===== src/rtl/vlc_ac_scheduler.sv =====
// AC coefficient scheduler: turns a scan-order coefficient stream into alternating
// run/level requests with adaptive Golomb k for the exp-Golomb length datapath.
module vlc_ac_scheduler (
  input  logic               clk,
  input  logic               reset_n,
  input  logic               in_valid,
  output logic               in_ready,
  input  logic               in_start,
  input  logic               in_end,
  input  logic signed [15:0] in_coef,
  output logic               out_valid,
  output logic               out_start,
  output logic               out_end,
  output logic [31:0]        out_val,
  output logic [2:0]         out_k,
  output logic [1:0]         out_is_add_setbit,
  output logic               out_is_ac_level,
  output logic               out_is_ac_minus_n,
  output logic               slice_done
);

  typedef enum logic {ACCEPT = 1'b0, LEVEL = 1'b1} state_t;

  state_t      state, state_next;
  logic [15:0] run_cnt, prev_run;
  logic [16:0] prev_lvl, abs_q;
  logic        sign_q, end_q, first_pend;

  logic        accept, coef_zero;
  logic [15:0] run_eff, prev_run_eff;
  logic [16:0] prev_lvl_eff, coef_ext, coef_abs;
  logic        first_eff;

  function automatic logic [2:0] kr(input logic [15:0] p);
    if (p < 16'd2)      return 3'd0;
    else if (p < 16'd4) return 3'd1;
    else if (p < 16'd8) return 3'd2;
    else                return 3'd3;
  endfunction

  function automatic logic [2:0] kl(input logic [16:0] p);
    if (p <= 17'd1)      return 3'd0;
    else if (p == 17'd2) return 3'd1;
    else if (p <= 17'd4) return 3'd2;
    else                 return 3'd3;
  endfunction

  assign in_ready          = (state == ACCEPT);
  assign accept            = in_valid && in_ready;
  assign coef_zero         = (in_coef == 16'sd0);
  assign out_is_add_setbit = 2'b00;
  // 17-bit magnitude so that -32768 maps to 32768 without overflow
  assign coef_ext          = {in_coef[15], in_coef};
  assign coef_abs          = in_coef[15] ? (17'd0 - coef_ext) : coef_ext;

  // NOTE: every signal written here gets a default first, so no latch is inferred.
  always_comb begin
    state_next   = state;
    run_eff      = run_cnt;
    prev_run_eff = prev_run;
    prev_lvl_eff = prev_lvl;
    first_eff    = first_pend;
    if (accept && in_start) begin
      run_eff      = 16'd0;
      prev_run_eff = 16'd4;
      prev_lvl_eff = 17'd1;
      first_eff    = 1'b1;
    end
    case (state)
      ACCEPT:  if (accept && !coef_zero) state_next = LEVEL;
      LEVEL:   state_next = ACCEPT;
      default: state_next = ACCEPT;
    endcase
  end

  // NOTE: sequential state uses non-blocking assignments so all registers update together.
  always_ff @(posedge clk or negedge reset_n) begin
    if (!reset_n) state <= ACCEPT;
    else          state <= state_next;
  end

  always_ff @(posedge clk or negedge reset_n) begin
    if (!reset_n) begin
      run_cnt           <= 16'd0;
      prev_run          <= 16'd4;
      prev_lvl          <= 17'd1;
      first_pend        <= 1'b0;
      abs_q             <= 17'd0;
      sign_q            <= 1'b0;
      end_q             <= 1'b0;
      out_valid         <= 1'b0;
      out_start         <= 1'b0;
      out_end           <= 1'b0;
      out_val           <= 32'd0;
      out_k             <= 3'd0;
      out_is_ac_level   <= 1'b0;
      out_is_ac_minus_n <= 1'b0;
      slice_done        <= 1'b0;
    end else begin
      out_valid  <= 1'b0;
      out_start  <= 1'b0;
      out_end    <= 1'b0;
      slice_done <= 1'b0;
      if (state == LEVEL) begin
        out_valid         <= 1'b1;
        out_val           <= {15'd0, abs_q - 17'd1};
        out_k             <= kl(prev_lvl);
        out_is_ac_level   <= 1'b1;
        out_is_ac_minus_n <= sign_q;
        out_end           <= end_q;
        slice_done        <= end_q;
        prev_lvl          <= abs_q;
      end else if (accept) begin
        prev_lvl   <= prev_lvl_eff;
        first_pend <= first_eff;
        if (coef_zero) begin
          run_cnt    <= (run_eff == 16'hFFFF) ? run_eff : run_eff + 16'd1;
          prev_run   <= prev_run_eff;
          slice_done <= in_end;
        end else begin
          out_valid         <= 1'b1;
          out_val           <= {16'd0, run_eff};
          out_k             <= kr(prev_run_eff);
          out_is_ac_level   <= 1'b0;
          out_is_ac_minus_n <= 1'b0;
          out_start         <= first_eff;
          first_pend        <= 1'b0;
          abs_q             <= coef_abs;
          sign_q            <= in_coef[15];
          end_q             <= in_end;
          prev_run          <= run_eff;
          run_cnt           <= 16'd0;
        end
      end
    end
  end

endmodule


===== config.mk =====
export PLATFORM = ihp-sg13g2
export DESIGN_NAME = vlc_ac_scheduler
export DESIGN_NICKNAME = d
export VERILOG_FILES = /design/src/rtl/vlc_ac_scheduler.sv
export SDC_FILE = /design/constraint.sdc
export NUM_CORES = 1
export LEC_CHECK = 0
export BUFFER_PORTS_ARGS = -buffer_cell sg13g2_buf_2
export CORE_MARGIN = 20
export CORE_UTILIZATION = 30
export CTS_BUF_LIST = sg13g2_buf_2
export DETAILED_ROUTE_END_ITERATION = 6
export PLACE_DENSITY = 0.48
export SLEW_MARGIN = 20
export SYNTH_ARGS = -nofsm -noshare
export SYNTH_HDL_FRONTEND = slang
export SYNTH_SLANG_ARGS = --single-unit

===== constraint.sdc =====
create_clock -name clk -period 1.8 [get_ports clk]
set_input_delay 0.36 -clock clk [delete_from_list [all_inputs] [get_ports clk]]
set_output_delay 0.36 -clock clk [all_outputs]
set_load 0.03 [all_outputs]

==> results_dict.tcl <==
set metrics [dict create \
    antenna_found_initial 0 \
    post-dp-hpwl_um 15800 \
    finalPower_w 0.00431 \
    syn_area_mm2 0.00876 \
    clk_pin_slew_worst_paths_ns 0.08 \
    synth_top_flop_cell "dfrbpq_1" \
    grt_pass1_vias 4286 \
    violations "max-fanout violations" \
    syn_to_final_growth_pct 8.23 \
    required_ns 2.01 \
    max_freq_mhz 659 \
    status "finished with violations" \
    ios 65 \
    grt_pass1_wl_um 29900 \
    cp-end-kind "register" \
    wl_per_cell_um 30.7 \
    worst_pin_slew_ns 0.410 \
    avgSynthCellArea_um2 16.1 \
    finalSetupTns_ns 0 \
    vias 4127 \
    dieArea_mm2 0.0445 \
    first_iter_violations 131 \
    clock_latency_ns 0.36 \
    slew_headroom_pct 83.6 \
    cp.arrival_ns 1.73 \
    std_cell_rows 44 \
    grt_use_total_pct 5.93 \
    grt_max_degree 17 \
    numPortBuffers 46 \
    rsz0062_at_grt "false" \
    cp-start-kind "register" \
    setup_viol 0 \
    routabilityCongestion 0.503 \
    die_h_um 211 \
    numPlacedInstances 618 \
    cp_max_fo 6 \
    yosysWarnings 1 \
    pwr_density_cell_mw_per_mm2 455 \
    final_common_cell "dfrbpq_1" \
    antenna_cells 0 \
    drtAntennaViolNets 0 \
    fill_cells 1885 \
    mostFrequentLayoutCells "92 x dfrbpq_1, 82 x o21ai_1, 73 x nand2_1, 71 x buf_2, 62 x buf_1" \
    dr.pass1.iters 4 \
    clock_path_buffers 2 \
    via_per_inst 6.46 \
    initial_core_util_pct 30.9 \
    drc 0 \
    fin_nets 658 \
    yosys_register_bits 92 \
    crit_type "register to register" \
    register_area_mm2 0.00451 \
    wirelength_um 19600 \
    cts_root_buf "buf_2" \
    min_period_ns 1.52 \
    instances_no_fill 639 \
    power_leakage_nw 1210 \
    ys_seq_area_share_pct 51.5 \
    netlist_instances 544 \
    fin_worst_skew_ns 0.0224 \
    hold_class "primary input to register" \
    coreArea_mm2 0.0283 \
    max-cap-violations 0 \
    drive_above_1_share_pct 12.2 \
    drv_fanout 1 \
    grt_remaining_overflow 0 \
    multi_input_area_mm2 0.00350 \
    drv_slew 0 \
    finalHoldViolations 0 \
    taps 0 \
    clkSinkCount 92 \
    cts_max_level 4 \
    ctsResizeCount 0 \
    cts_buffers 17 \
    ys_types 35 \
    dieWidth_um 211 \
    irDropWorstVdd_uv 6770 \
    min_period_over_period_pct 84.3 \
    cts_post_setup_buffers_inserted 0 \
    hold_buffers 0 \
    cts_tree "done" \
]
[power breakdown]
| group | internal, W | switching (W) |
|---|---|---|
| Sequential | 0.00298 | 0.000112 |
| Clock | 0.000192 | 0.000456 |
| Combinational | 0.000202 | 0.000369 |
| Total | 0.00337 | 0.000938 |
[area by class of cell]
type / count / area share, %
flip-flops and latches: 92 / 47.6
clock buffers: 17 / 1.63
clock inverters: 4 / 0.230
multi-input cells: 356 / 36.9
repair buffers: 119 / 10.4
tie cells: 18 / 1.38
inverters: 33 / 1.90
[worst max-delay path, stage by stage, from the launching register on]
cell	delay, ns
dfrbpq_1	0.28
and3_1	0.19
nand4_1	0.22
nor4_2	0.28
buf_1	0.20
a22oi_1	0.10
o21ai_1	0.10
[kinds of logic after synthesis]
logic type	share of synthesized area (%)
compound gates	15.4
buf+inv	8.48
flops	51.5
xor+xnor	4.31
other cells	0.0829
mux	1.04
simple gates	19.2
[path summary, 6_finish.rpt]
| check | slack (ns) | depth (start not counted) | from | end |
|---|---|---|---|---|
| max reg2reg | 0.28 | 6 | run_cnt[9]$_DFFE_PN0P_ | run_cnt[5]$_DFFE_PN0P_ |
| max | 0.28 | 6 | run_cnt[9]$_DFFE_PN0P_ | run_cnt[5]$_DFFE_PN0P_ |
| min reg2reg | 0.31 | 2 | prev_lvl[7]$_DFFE_PN0P_ | prev_lvl[7]$_DFFE_PN0P_ |
| max in group asynchronous | 1.06 | 3 | reset_n | out_val[1]$_DFFE_PN0P_ |
| min in group asynchronous | 0.24 | 1 | reset_n | abs_q[1]$_DFFE_PN0P_ |
| min | 0.20 | 2 | in_end | slice_done$_DFF_PN0_ |
[state kept, by name, indices dropped and copies added (netlist names)]
signal and flops:
slice_done 1, prev_lvl 16, out_valid 1, out_start 1, out_is_ac_level 1, out_end 1
out_val 17, out_is_ac_minus_n 1, run_cnt 16, abs_q 16, prev_run 15, out_k 2
sign_q 1, state 1, end_q 1, first_pend 1
[routing by layer]
| metal | share of wire (%) | up-vias | routed length [um] | track usage [%] |
|---|---|---|---|---|
| Metal2 | 49 | 1987 | 9630 | 13.2 |
| Metal3 | 50 | 52 | 9770 | 10.7 |
| Metal5 | 0 | - | 0 | 0 |
| Metal4 | 1.2 | 0 | 239 | 0 |
| Metal1 | - | 2088 | - | - |
[stage by stage]
step	setup WS [ns]	instance area, um^2	hold slack, ns	utilization (%)
floorplan	0.351	8880	0.268	-
global placement	0.0550	9300	0.283	32.8
detailed placement	0.0476	9300	0.287	32.8
CTS	0.258	9480	0.178	33.4
global route	0.140	9480	0.140	33.4
finish	0.283	9480	0.200	33.4
[cell usage after synthesis, types with 2 or more instances]
cell type | instances | area share [%]
or3_1 | 6 | 0.87
nor3_1 | 21 | 2.2
dfrbpq_1 | 92 | 51
a22oi_1 | 12 | 1.5
nand3_1 | 16 | 1.7
inv_1 | 33 | 2.1
nor4_1 | 10 | 1.2
buf_8 | 2 | 0.54
buf_2 | 11 | 1.1
buf_4 | 3 | 0.50
a221oi_1 | 14 | 2.3
xnor2_1 | 9 | 1.5
mux2_1 | 5 | 1.0
or2_1 | 5 | 0.52
a21o_1 | 7 | 1.0
or4_1 | 4 | 0.66
nand2_1 | 73 | 6.1
nand2b_1 | 6 | 0.62
a21oi_1 | 20 | 2.1
nand4_1 | 5 | 0.62
nor2b_1 | 7 | 0.73
o21ai_1 | 82 | 8.5
nor2_1 | 22 | 1.8
buf_1 | 45 | 3.7
and2_1 | 2 | 0.21
xor2_1 | 17 | 2.8
and3_1 | 5 | 0.73
and4_1 | 3 | 0.50
No activity file was read; power rests on OpenSTA's default activity.
